$ cat src/rtl/bin_to_bcd_div4_pkg.sv
// rtl/bin_to_bcd_div4_pkg.sv - shared types and constants for the binary-to-BCD converter
package bin_to_bcd_div4_pkg;

    localparam int BCD_W       = 4;
    localparam int BIN_W_DEF   = 7;
    localparam int MAX_VAL_DEF = 99;
    localparam int CNT_W_DEF   = $clog2(BIN_W_DEF);

    typedef enum logic [1:0] {
        IDLE  = 2'd0,
        SHIFT = 2'd1,
        DONE  = 2'd2
    } state_t;

endpackage

$ cat src/rtl/bin_to_bcd_div4_bcd_digit_adjust.sv
// rtl/bin_to_bcd_div4_bcd_digit_adjust.sv - double-dabble "if >= 5 add 3" digit correction
module bcd_digit_adjust
    import bin_to_bcd_div4_pkg::*;
(
    input  logic [BCD_W-1:0] d_i,
    output logic [BCD_W-1:0] d_o
);

    // Result stays 4 bits: inputs never exceed 9 on the legal path, so no carry is lost.
    assign d_o = (d_i >= BCD_W'(5)) ? d_i + BCD_W'(3) : d_i;

endmodule

$ cat src/rtl/bin_to_bcd_div4.sv
// rtl/bin_to_bcd_div4.sv - sequential shift-and-add-3 converter to two BCD digits with Div4 flag
module bin_to_bcd_div4
    import bin_to_bcd_div4_pkg::*;
#(
    parameter int BIN_W   = BIN_W_DEF,
    parameter int MAX_VAL = MAX_VAL_DEF
) (
    input  logic             Clock,
    input  logic             Reset_n,
    input  logic             Start,
    input  logic [BIN_W-1:0] Bin,
    output logic             Busy,
    output logic             Done,
    output logic [BCD_W-1:0] YT,
    output logic [BCD_W-1:0] YO,
    output logic             Div4,
    output logic             Error
);

    localparam int               CNT_W    = $clog2(BIN_W);
    localparam logic [BIN_W-1:0] MAX_BIN  = BIN_W'(MAX_VAL);
    localparam logic [CNT_W-1:0] CNT_LAST = CNT_W'(BIN_W - 1);

    state_t             state_q;
    logic [BIN_W-1:0]   bin_q, bin_d;
    logic [BCD_W-1:0]   tens_q, ones_q, tens_d, ones_d, tens_adj, ones_adj;
    logic [CNT_W-1:0]   cnt_q;
    logic [1:0]         lsb_q;
    logic               busy_q, done_q, div4_q, err_q;
    logic [BCD_W-1:0]   yt_q, yo_q;

    bcd_digit_adjust u_adj_tens (.d_i(tens_q), .d_o(tens_adj));
    bcd_digit_adjust u_adj_ones (.d_i(ones_q), .d_o(ones_adj));

    // The tens MSB is dropped on the shift: it is always zero for values up to 99.
    assign {tens_d, ones_d, bin_d} = {tens_adj[BCD_W-2:0], ones_adj, bin_q, 1'b0};

    always_ff @(posedge Clock or negedge Reset_n) begin
        if (!Reset_n) begin
            state_q <= IDLE;
            bin_q   <= '0;
            tens_q  <= '0;
            ones_q  <= '0;
            cnt_q   <= '0;
            lsb_q   <= '0;
            busy_q  <= 1'b0;
            done_q  <= 1'b0;
            div4_q  <= 1'b0;
            err_q   <= 1'b0;
            yt_q    <= '0;
            yo_q    <= '0;
        end else begin
            case (state_q)
                IDLE: begin
                    done_q <= 1'b0;
                    if (Start) begin
                        busy_q <= 1'b1;
                        if (Bin > MAX_BIN) begin
                            state_q <= DONE;
                            done_q  <= 1'b1;
                            yt_q    <= '0;
                            yo_q    <= '0;
                            div4_q  <= 1'b0;
                            err_q   <= 1'b1;
                        end else begin
                            state_q <= SHIFT;
                            bin_q   <= Bin;
                            lsb_q   <= Bin[1:0];
                            tens_q  <= '0;
                            ones_q  <= '0;
                            cnt_q   <= '0;
                        end
                    end
                end
                SHIFT: begin
                    tens_q <= tens_d;
                    ones_q <= ones_d;
                    bin_q  <= bin_d;
                    cnt_q  <= cnt_q + 1'b1;
                    if (cnt_q == CNT_LAST) begin
                        state_q <= DONE;
                        done_q  <= 1'b1;
                        yt_q    <= tens_d;
                        yo_q    <= ones_d;
                        div4_q  <= (lsb_q == 2'b00);
                        err_q   <= 1'b0;
                    end
                end
                DONE: begin
                    state_q <= IDLE;
                    done_q  <= 1'b0;
                    busy_q  <= 1'b0;
                end
                default: begin
                    state_q <= IDLE;
                    done_q  <= 1'b0;
                    busy_q  <= 1'b0;
                end
            endcase
        end
    end

    assign Busy  = busy_q;
    assign Done  = done_q;
    assign YT    = yt_q;
    assign YO    = yo_q;
    assign Div4  = div4_q;
    assign Error = err_q;

endmodule

$ cat config.mk
export PLATFORM = asap7
export DESIGN_NAME = bin_to_bcd_div4
export DESIGN_NICKNAME = d
export VERILOG_FILES = /design/src/rtl/bin_to_bcd_div4_pkg.sv /design/src/rtl/bin_to_bcd_div4_bcd_digit_adjust.sv /design/src/rtl/bin_to_bcd_div4.sv
export SDC_FILE = /design/constraint.sdc
export NUM_CORES = 1
export LEC_CHECK = 0
export BUFFER_PORTS_ARGS = -buffer_cell BUFx2_ASAP7_75t_R
export CAP_MARGIN = 25
export CORE_UTILIZATION = 64
export CORNER = BC
export CTS_BUF_LIST = BUFx4_ASAP7_75t_R BUFx8_ASAP7_75t_R
export DETAILED_ROUTE_END_ITERATION = 10
export PLACE_DENSITY = 0.95
export SLEW_MARGIN = 40
export SYNTH_ARGS = -nofsm -noshare
export SYNTH_HDL_FRONTEND = slang
export SYNTH_SLANG_ARGS = --single-unit
$ cat constraint.sdc
# times in ps, capacitances in fF
create_clock -name Clock -period 540 [get_ports Clock]
set_clock_uncertainty 10 [all_clocks]
set_input_delay 54 -clock Clock [delete_from_list [all_inputs] [get_ports Clock]]
set_output_delay 54 -clock Clock [all_outputs]
set_load 5 [all_outputs]
==> out/qor_table.md, run 1 <==
| Group | Parameter | Reported |
|---|---|---|
| cts | Number of instances resized during post-cts repair | 0 |
| critical path | Worst path buffer plus inverter count | 1 |
| global route | Vias in the first global route | 1521 |
| cells and area | Proportion of layout cells with a drive suffix above 1 | 0.269 |
| cts | Skew-Pair Late Insertion Delay | 40 ps |
| logic synthesis | Part of the Yosys area used for sequential elements | 0.536 |
| critical path | Worst reg-to-reg path cell count | 4 |
| cts | Hold buffer count at CTS | 0 |
| sta | Number of failing hold endpoints at the final stage | 0 |
| logic synthesis | Netlist area before placement | 24.1 µm² |
| power and ir drop | Overall Power | 0.000456 W |
| sta | RSZ-0062 raised after global routing | no |
| logic synthesis | Largest area contributor in the synthesized netlist | DFFASRHQNx1 |
| power and ir drop | PwrDens | 16200 nW/µm² |
| cts | CTS max path bufs | 2 |
| cells and area | ANT cells | 0 |
| critical path | Critical-path cell list | INVx1 -> NAND2x2 -> NAND2x2 -> OA222x2 |
| sta | Post-layout worst setup margin | 316 ps |
| cts | Post-CTS clock slew at the launch and capture registers of the worst setup and hold paths | 15 ps |
| critical path | Largest stage delay on the critical path | 58 ps |
| cts | TritonCTS sink count | 34 |
| power and ir drop | Total leakage power | 11.2 nW |
| cts | Number of buffers inserted to repair setup after CTS | 0 |
| placed design | Port Buffers | 21 |
| critical path | Crit. Startpoint | state_q[0] |
| detailed routing | First drt pass iteration count | 2 |
| detailed routing | Total Wirelength | 421 µm |
| detailed routing | Detail-routed net length per standard cell | 1.72 µm |
| placed design | Dpl ws | 321 ps |
| sta | Relative slew slack | 0.651 |
| critical path | Type of the worst setup path | reg -> reg |
| logic synthesis | Leading cell types by total area after synthesis | DFFASRHQNx1, OAI22x1, INVx1 |
| critical path | Slowest-stage cell, CP | DFFASRHQNx1 |
| logic synthesis | Syn Area/Cell | 0.163 µm² |
| critical path | Critical register-to-register path endpoint | bin_q[1] |
| logic synthesis | Distinct cell type count of the synthesized netlist | 23 |
| cts | Number of levels in the clock H-tree | 2 |
| global route | Largest net degree at the start of global routing | 35 |
| detailed routing | Via count | 1617 |
| worst hold path | Startpoint of the most critical hold path | Bin[0] |
| logic synthesis | Ys Warns | 1 |
| cells and area | Relative area change from synthesis to final layout | 16.8% |
| critical path | RR Startpoint | state_q[0] |
| placed design | Hpwl dp | 314 µm |
| sta | Final-layout setup total negative slack | 0 ps |
| critical path | Kind of start point of the critical path | flop |
| logic synthesis | #FFs+latches synth | 34 |
| floorplanning | Die X-Extent | 8.13 µm |
| sta | Measured slew at the worst slew-check pin | 112 ps |
| worst hold path | Cells on Worst Hold Path | 3 |
| run | Maxcap violations | 0 |
| critical path | Largest fanout of any net on the critical path | 17 |
| critical path | Required time of the worst setup path | 557 ps |
| cells and area | Most frequent cells in the layout | DFFASRHQNx1, TIEHIx1, INVx1 |
| logic synthesis | Cell count after synthesis | 148 |
| detailed routing | Residual DRC | 0 |
| cells and area | Nets | 211 |
| global route | GRT Resource Usage Total | 0.0841 |
| placed design | Global placer's final weighted congestion | 0.485 |
| sta | Post-layout min period | 224 ps |
| floorplanning | Area of the die | 66.1 µm² |
| floorplanning | Core Box Area | 36.2 µm² |
| global route | Global route total overflow | 0 |
| sta | Final Max Slew Viols | 0 |
| floorplanning | Die extent in y | 8.13 µm |
| cts | CTS buffer count | 5 |
| detailed routing | Post-route ant nets | 0 |
| critical path | Most Frequent Cell on Critical Path | NAND2x2 |
| worst hold path | Hold WC Path Type | in -> reg |
| floorplanning | Initial cell density of the core | 0.664 |
| status | Result of the run | completed |
| global route | Wire length of the first global-routing pass | 703 µm |
| sta | Count of endpoints failing setup in the final report | 0 |
| cts | Clock tree from TritonCTS | built |
| floorplanning | # rows | 22 |
| detailed routing | Iteration-0 DRC Markers | 24 |
| logic synthesis | Portion of synthesized cell area occupied by the leading cell type | 0.536 |
| floorplanning | Top Ports | 22 |
| critical path | CP endpoint kind | flop |
| power and ir drop | Maximum vdd drop | 5.48 mV |
| worst hold path | Endpoint of the worst hold-timing path | bin_q[0] |
| detailed routing | Vias/cell | 6.60 |
| cts | CTS root buffer | BUFx4 |
| critical path | Worst endpoint data arrival time | 242 ps |
| critical path | Flop-to-flop setup slack | 316 ps |
| sta | Maximum clock frequency | 4.46 GHz |
| critical path | Crit path max-delay family | simple AND/OR/NAND/NOR gates |
| sta | Post-route clock period utilization | 0.415 |
## flip-flops by register name, summed over array words and instances (netlist names), 2 cells and up
register,count
YO,4
bin_q,7
tens_q,4
YT,4
lsb_q,2
state_q,2
cnt_q,3
ones_q,4
## how the worst max path moves through the flow
stage	cells past startpoint	to	slack, ps
6_report	4	bin_q[1]	316
5_1_grt	4	bin_q[1]	309
4_1_cts	4	bin_q[1]	318
3_5_place_dp	4	bin_q[1]	321
3_3_place_gp	4	bin_q[1]	329
2_1_floorplan	5	bin_q[4]	356
## cell families (layout without fill, tap and decap cells)
logic type | count (synthesis) | count (layout) | synth area share
buffers and inverters | 37 | 57 | 0.0873
flip-flops | 34 | 34 | 0.536
AND/OR/NAND/NOR | 27 | 27 | 0.118
other | 1 | 34 | 0.00182
XOR/XNOR | 1 | 1 | 0.00667
AO/OA/AOI/OAI | 48 | 48 | 0.251
## layout make-up
class / instances / area [µm²]
Timing Repair Buffer: 21 / 1.53
Tap cell: 44 / 1.28
Tie cell: 34 / 1.49
Sequential cell: 34 / 12.9
Fill cell: 154 / 8.14
Inverter: 29 / 1.27
Clock buffer: 5 / 0.510
Clock inverter: 2 / 0.117
Multi-Input combinational cell: 76 / 9.03
## metrics by stage
| stage | instance area, µm² | hold WS (ps) | cells | utilization |
|---|---|---|---|---|
| after floorplan | 25.5 | 27.1 | 181 | - |
| after global placement | 27.5 | 28.4 | 238 | 0.758 |
| after detailed placement | 27.5 | 28.8 | 238 | 0.758 |
| after CTS | 28.1 | 14.9 | 245 | 0.776 |
| after global routing | 28.1 | 14.8 | 245 | 0.776 |
| final | 28.1 | 15.0 | 245 | 0.776 |
## synth_stat cells
library cell	count
BUFx3	4
DFFASRHQNx1	34
NAND2x1	9
OA222x2	6
BUFx12f	1
OA21x2	11
AND2x2	3
OAI21x1	2
AO21x1	9
AND5x1	1
NAND3x1	3
AO21x2	1
OR4x1	1
OR3x1	1
NAND2x2	3
TIEHIx1	1
OA211x2	1
BUFx2	3
AND3x1	4
INVx1	29
XNOR2x2	1
OAI22x1	18
AND4x1	2
## metal layers
metal,GRT usage,wire (µm)
M2,0.168,130
M3,0.182,232
M4,0.0337,48
M5,0.0262,10
M6,0,0
M7,0,0
## worst min-delay path, stage by stage
cell,delay (ps)
BUFx2,11
INVx1,7
OAI22x1,6
## power breakdown
group	switching [W]	total [W]	internal, W
Sequential	0.0000419	0.000187	0.000145
Clock	0.0000309	0.0000543	0.0000234
Combinational	0.000123	0.000215	0.0000926
Total	0.000196	0.000456	0.000261
No activity file was read; power rests on OpenSTA's default activity.
==> run 2, diff against run 1 <==
- ABC_AREA: not set -> 1
- CORE_UTILIZATION: 64 -> 55
- PLACE_DENSITY: 0.95 -> 0.89
- clock period: 540 -> 184 ps (I/O delays scaled with it)
==> out/qor_table.md, run 2 <==
| Group | Parameter | Reported |
|---|---|---|
| cells and area | Flip-flop count of the largest register, all copies and words added | 7 |
| cts | Clock tree from TritonCTS | built |
| global route | GRT Resource Usage Total | 0.0853 |
| sta | Number of failing hold endpoints at the final stage | 0 |
| critical path | RR Startpoint | state_q[1] |
| critical path | Crit path max-delay family | buffers and inverters |
| cells and area | Register cell area after layout | 12.9 µm² |
| global route | Wire length of the first global-routing pass | 925 µm |
| logic synthesis | Leading cell types by total area after synthesis | DFFASRHQNx1, OAI21x1, AOI21x1 |
| cells and area | Reg with most FFs | bin_q |
| placed design | Global placer's final weighted congestion | 0.534 |
| sta | Final-layout setup total negative slack | 0 ps |
| global route | Largest net degree at the start of global routing | 30 |
| logic synthesis | Cell count after synthesis | 203 |
| cts | Number of levels in the clock H-tree | 2 |
| critical path | Largest fanout of any net on the critical path | 6 |
| critical path | Worst path buffer plus inverter count | 3 |
| critical path | Largest stage delay on the critical path | 47 ps |
| critical path | Required time of the worst setup path | 209 ps |
| sta | Measured slew at the worst slew-check pin | 102 ps |
| cts | CTS buffer count | 5 |
| worst hold path | Hold WC Path Type | in -> async |
| power and ir drop | Switching part of the total | 0.475 |
| power and ir drop | Maximum vdd drop | 10.7 mV |
| status | Result of the run | completed |
| power and ir drop | PwrDens | 49500 nW/µm² |
| critical path | Critical-path cell list | BUFx3 -> NAND2x2 -> BUFx3 -> BUFx4f -> NOR2x1 -> AO21x1 -> AOI21x1 -> NOR2x1 |
| floorplanning | Die X-Extent | 9.24 µm |
| cells and area | Total non-filler cell area in the finished layout | 36.8 µm² |
| sta | RSZ-0062 raised after global routing | no |
| critical path | CP endpoint kind | flop |
| power and ir drop | Design internal power | 0.000956 W |
| detailed routing | Vias/cell | 6.02 |
| cts | CTS max path bufs | 2 |
| cells and area | Final instance count without filler cells | 346 |
| global route | Vias in the first global route | 2014 |
| placed design | Port Buffers | 21 |
| cts | Post-CTS clock slew at the launch and capture registers of the worst setup and hold paths | 15 ps |
| cells and area | Most common cell after layout, fill and taps aside | OAI21x1 |
| cells and area | Most frequent cells in the layout | OAI21x1, DFFASRHQNx1, TIEHIx1, INVx1, BUFx2 |
| floorplanning | Initial cell density of the core | 0.572 |
| logic synthesis | Share of synthesized flip-flops with an asynchronous set or reset | 1.00 |
| power and ir drop | Part of the power in combinational logic | 0.622 |
| logic synthesis | Distinct cell type count of the synthesized netlist | 27 |
| logic synthesis | Top_reg_cell synth | DFFASRHQNx1 |
| logic synthesis | #FFs+latches synth | 34 |
| critical path | Type of the worst setup path | reg -> reg |
| sta | Final Max Slew Viols | 0 |
| floorplanning | Area of the die | 85.4 µm² |
| logic synthesis | Syn Area/Cell | 0.142 µm² |
| logic synthesis | Part of the Yosys area used for sequential elements | 0.447 |
| logic synthesis | Commonest cells post-synth | OAI21x1, DFFASRHQNx1, INVx1, AOI21x1, NOR2x1 |
| detailed routing | Amount of wire on M3 after detailed routing | 302 µm |
| sta | Worst Hold Slack | 4.30 ps |
| sta | Maximum clock frequency | 5.58 GHz |
| power and ir drop | Share of total power in the clock network | 0.096 |
| cts | CTS root buffer | BUFx4 |
| detailed routing | Post-route ant nets | 0 |
| cells and area | Nets | 305 |
| sta | Count of endpoints failing setup in the final report | 0 |
| placed design | Placed cell area | 33.8 µm² |
| detailed routing | Iteration-0 DRC Markers | 41 |
| logic synthesis | Ys Warns | 1 |
| floorplanning | Die extent in y | 9.24 µm |
| logic synthesis | Largest area contributor in the synthesized netlist | DFFASRHQNx1 |
| cts | Skew-Pair Late Insertion Delay | 40 ps |
| detailed routing | M2 routed wirelength after detailed routing | 192 µm |
| placed design | Hpwl dp | 378 µm |
| cells and area | ANT cells | 0 |
| cells and area | Multi-input gate area | 13.6 µm² |
| logic synthesis | Portion of synthesized cell area occupied by the leading cell type | 0.447 |
| power and ir drop | Overall Power | 0.00182 W |
| floorplanning | # rows | 26 |
| cells and area | Filler cell count | 242 |
| sta | Post-layout min period | 179 ps |
| power and ir drop | Sequential group share of total power | 0.282 |
| detailed routing | First drt pass iteration count | 3 |
| logic synthesis | Most frequent cell after synthesis | OAI21x1 |
| critical path | Worst endpoint data arrival time | 205 ps |
| sta | Relative slew slack | 0.682 |
| power and ir drop | Total leakage power | 17.1 nW |
| floorplanning | Top Ports | 22 |
| critical path | Crit. Startpoint | state_q[1] |
| cells and area | Relative area change from synthesis to final layout | 27.6% |
| cells and area | Proportion of layout cells with a drive suffix above 1 | 0.279 |
| detailed routing | Total Wirelength | 567 µm |
| detailed routing | Via count | 2084 |
| sta | Post-route clock period utilization | 0.974 |
| placed design | Total instance count after detailed placement | 315 |
| critical path | Slowest-stage cell, CP | DFFASRHQNx1 |
| critical path | Kind of start point of the critical path | flop |
| power and ir drop | Switching pwr | 0.000865 W |
| detailed routing | M4 WL post-DR | 43 µm |
| logic synthesis | Netlist area before placement | 28.9 µm² |
| detailed routing | Detail-routed net length per standard cell | 1.64 µm |
| global route | Global route total overflow | 0 |
| run | Maxcap violations | 0 |
| cts | TritonCTS sink count | 34 |
| floorplanning | Core Box Area | 50.4 µm² |
| detailed routing | Residual DRC | 0 |
[run 2: path summary, 6_finish.rpt]
check | end | slack [ps] | depth (start not counted)
setup / recovery | bin_q[2] | 5 | 8
hold / removal | bin_q[1] | 4 | 3
setup reg to reg | bin_q[2] | 5 | 8
hold reg to reg | Done | 29 | 1
max in group asynchronous | YT[3] | 110 | 4
min in group Clock | lsb_q[1] | 4 | 5
[run 2: kinds of logic after synthesis]
kind of cell           Yosys count  share of synthesized area
XOR/XNOR                         1                    0.00556
flip-flops                      34                      0.447
AND/OR/NAND/NOR                 55                      0.199
AO/OA/AOI/OAI                   67                      0.263
other                            1                    0.00152
buffers and inverters           45                     0.0844
[run 2: metrics by stage]
stage	setup WS (ps)	utilization
floorplan	-4.07	-
global placement	-10.1	0.671
detailed placement	-12.6	0.671
CTS	5.92	0.723
global route	0.112	0.730
finish	4.80	0.730
[run 2: routing by layer]
metal	share of wire	up-vias	GRT usage
M1	-	795	-
M7	0	-	0
M2	0.34	1133	0.176
M4	0.076	28	0.0208
M6	0	0	0
M3	0.53	128	0.176
M5	0.051	0	0.0429
[run 2: timing repair]
action | CTS | global route
hold buffers | 13 | 0
gates cloned | 0 | 1
pin swaps | 1 | 2
gates resized for setup | 0 | 5
setup endpoints to repair | 20 | 19
hold endpoints to repair | 44 | 0
setup buffers | 10 | 1
[run 2: worst register-to-register path: cells and delay by family (launching register included)]
kind / cells / stage delay (ps)
compound gates: 2 / 30
buf+inv: 3 / 54
flops: 1 / 47
simple gates: 3 / 34
[run 2: layout make-up]
class	count	area share
inverter	37	0.0463
clock buffer	6	0.0186
sequential	34	0.350
timing repair buffer	59	0.133
tie	34	0.0404
multi-input combinational	124	0.370
tap	52	0.0412
[run 2: power groups by stage]
stage / Combinational [W] / Clock (W) / Sequential, W
global route: 0.00117 / 0.000183 / 0.000520
detailed placement: 0.00100 / 0 / 0.000525
finish: 0.00113 / 0.000174 / 0.000514
floorplan: 0.000836 / 0 / 0.000521
global placement: 0.000989 / 0 / 0.000521
CTS: 0.00109 / 0.000175 / 0.000513
==> run 3, diff against run 2 <==
- REMOVE_ABC_BUFFERS: not set -> 1
==> out/qor_table.md, run 3 (same netlist as run 2, synthesis figures left out) <==
| Group | Parameter | Reported |
|---|---|---|
| status | Result of the run | completed |
| critical path | Largest fanout of any net on the critical path | 10 |
| placed design | Total instance count after detailed placement | 312 |
| global route | Wire length of the first global-routing pass | 875 µm |
| critical path | CP endpoint kind | flop |
| cts | CTS root buffer | BUFx4 |
| critical path | Worst endpoint data arrival time | 201 ps |
| cts | CTS max path bufs | 2 |
| floorplanning | # rows | 26 |
| floorplanning | Die X-Extent | 9.24 µm |
| cts | Clock tree from TritonCTS | built |
| sta | Relative slew slack | 0.774 |
| cells and area | Most common cell after layout, fill and taps aside | OAI21x1 |
| detailed routing | Residual DRC | 0 |
| sta | Post-route clock period utilization | 0.991 |
| floorplanning | Top Ports | 22 |
| detailed routing | M2 routed wirelength after detailed routing | 188 µm |
| cells and area | Post-route core utilization | 0.730 |
| cells and area | Proportion of layout cells with a drive suffix above 1 | 0.276 |
| cts | Post-CTS clock slew at the launch and capture registers of the worst setup and hold paths | 15 ps |
| detailed routing | Post-route ant nets | 0 |
| detailed routing | Iteration-0 DRC Markers | 38 |
| placed design | Port Buffers | 21 |
| cells and area | Reg with most FFs | bin_q |
| global route | Global route total overflow | 0 |
| critical path | Kind of start point of the critical path | flop |
| power and ir drop | Total leakage power | 16.8 nW |
| placed design | Global placer's final weighted congestion | 0.533 |
| detailed routing | Via count | 2069 |
| cells and area | Flip-flop count of the largest register, all copies and words added | 7 |
| cts | Number of levels in the clock H-tree | 2 |
| critical path | Largest stage delay on the critical path | 58 ps |
| sta | Post-layout min period | 182 ps |
| cells and area | Filler cell count | 237 |
| cells and area | Register cell area after layout | 12.9 µm² |
| cts | CTS buffer count | 5 |
| critical path | Slowest-stage cell, CP | DFFASRHQNx1 |
| detailed routing | Total Wirelength | 550 µm |
| floorplanning | Initial cell density of the core | 0.572 |
| cells and area | Most frequent cells in the layout | OAI21x1, BUFx2, DFFASRHQNx1, TIEHIx1, INVx1 |
| power and ir drop | Maximum vdd drop | 12.9 mV |
| sta | Count of endpoints failing setup in the final report | 0 |
| placed design | Dpl ws | -7.39 ps |
| floorplanning | Area of the die | 85.4 µm² |
| sta | Post-layout worst setup margin | 1.71 ps |
| detailed routing | First drt pass iteration count | 2 |
| cts | Skew-Pair Late Insertion Delay | 42 ps |
| cells and area | Nets | 302 |
| cells and area | ANT cells | 0 |
| critical path | Required time of the worst setup path | 202 ps |
| cells and area | Final instance count without filler cells | 345 |
| global route | Vias in the first global route | 1901 |
| power and ir drop | PwrDens | 50100 nW/µm² |
| sta | Number of failing hold endpoints at the final stage | 0 |
| cells and area | Multi-input gate area | 13.5 µm² |
| sta | Final Max Slew Viols | 0 |
| detailed routing | M4 WL post-DR | 43 µm |
| power and ir drop | Overall Power | 0.00184 W |
| sta | Maximum clock frequency | 5.49 GHz |
| run | Maxcap violations | 0 |
| placed design | Hpwl dp | 364 µm |
| critical path | Crit path max-delay family | simple AND/OR/NAND/NOR gates |
| critical path | Worst path buffer plus inverter count | 1 |
| worst hold path | Hold WC Path Type | in -> reg |
| sta | Measured slew at the worst slew-check pin | 72.4 ps |
| detailed routing | Detail-routed net length per standard cell | 1.59 µm |
| critical path | Type of the worst setup path | reg -> reg |
| detailed routing | Amount of wire on M3 after detailed routing | 295 µm |
| floorplanning | Die extent in y | 9.24 µm |
| cells and area | Relative area change from synthesis to final layout | 27.5% |
| floorplanning | Core Box Area | 50.4 µm² |
| detailed routing | Vias/cell | 6.00 |
| global route | GRT Resource Usage Total | 0.0806 |
| cts | TritonCTS sink count | 34 |
| global route | Largest net degree at the start of global routing | 21 |
| critical path | Critical-path cell list | NAND2x1 -> NOR2x2 -> INVx3 -> NAND2x2 -> AOI21x1 |
## run 3: cell types whose count changed in the layout (fill, tap and decap cells not counted)
cell and change:
BUFx3 -2, BUFx4f -1, BUFx8 +2, BUFx2 +1, NAND2x2 -1
## run 3: power by group
group	internal, W	switching, W
clock	0.000138	0.0000947
combinational	0.000413	0.000680
sequential	0.000431	0.0000874
## run 3: tightest hold or removal path, cell delays in order
cell,delay [ps]
BUFx2,10
BUFx2,13
BUFx2,12
INVx1,6
OAI21x1,6
## run 3: path summary, 6_finish.rpt
path,start,end,slack [ps],depth (start not counted)
worst max-delay path,state_q[1],cnt_q[0],2,5
worst min-delay path,Bin[1],lsb_q[1],3,5
worst max register to register,state_q[1],cnt_q[0],2,5
worst min register to register,tens_q[3],tens_q[3],28,1
max in group asynchronous,Reset_n,lsb_q[0],102,5
min in group asynchronous,Reset_n,ones_q[3],9,4
## run 3: per-stage QoR
step	hold slack (ps)	area, µm²	TNS (ps)
final	2.64	36.8	0
after global routing	1.47	36.8	-0.803
after CTS	2.23	36.0	0
after detailed placement	22.8	33.6	-118
after global placement	22.7	33.6	-51.1
after floorplan	-8.50	29.6	-997
## run 3: layer usage
metal	global-route usage	part of all wire	up-vias
M1	-	-	790
M2	0.172	0.34	1138
M3	0.165	0.54	118
M4	0.0231	0.078	23
M5	0.0325	0.044	0
M6	0	0	0
M7	0	0	-
## run 3: layout make-up
class                   instances  area share
multi-input cells             123       0.366
tie cells                      34      0.0404
inverters                      37      0.0464
flip-flops and latches         34       0.350
repair buffers                 57       0.127
well taps                      52      0.0412
clock buffers                   8      0.0281
## run 3: what timing repair did
action / 4_1_cts / 5_1_grt
hold buffers: 14 / 0
pin swaps: 0 / 3
setup endpoints to repair: 24 / 24
endpoints found under the hold margin: 44 / 0
gates resized for setup: 0 / 1
cloned: 0 / 0
setup buffers: 3 / 8
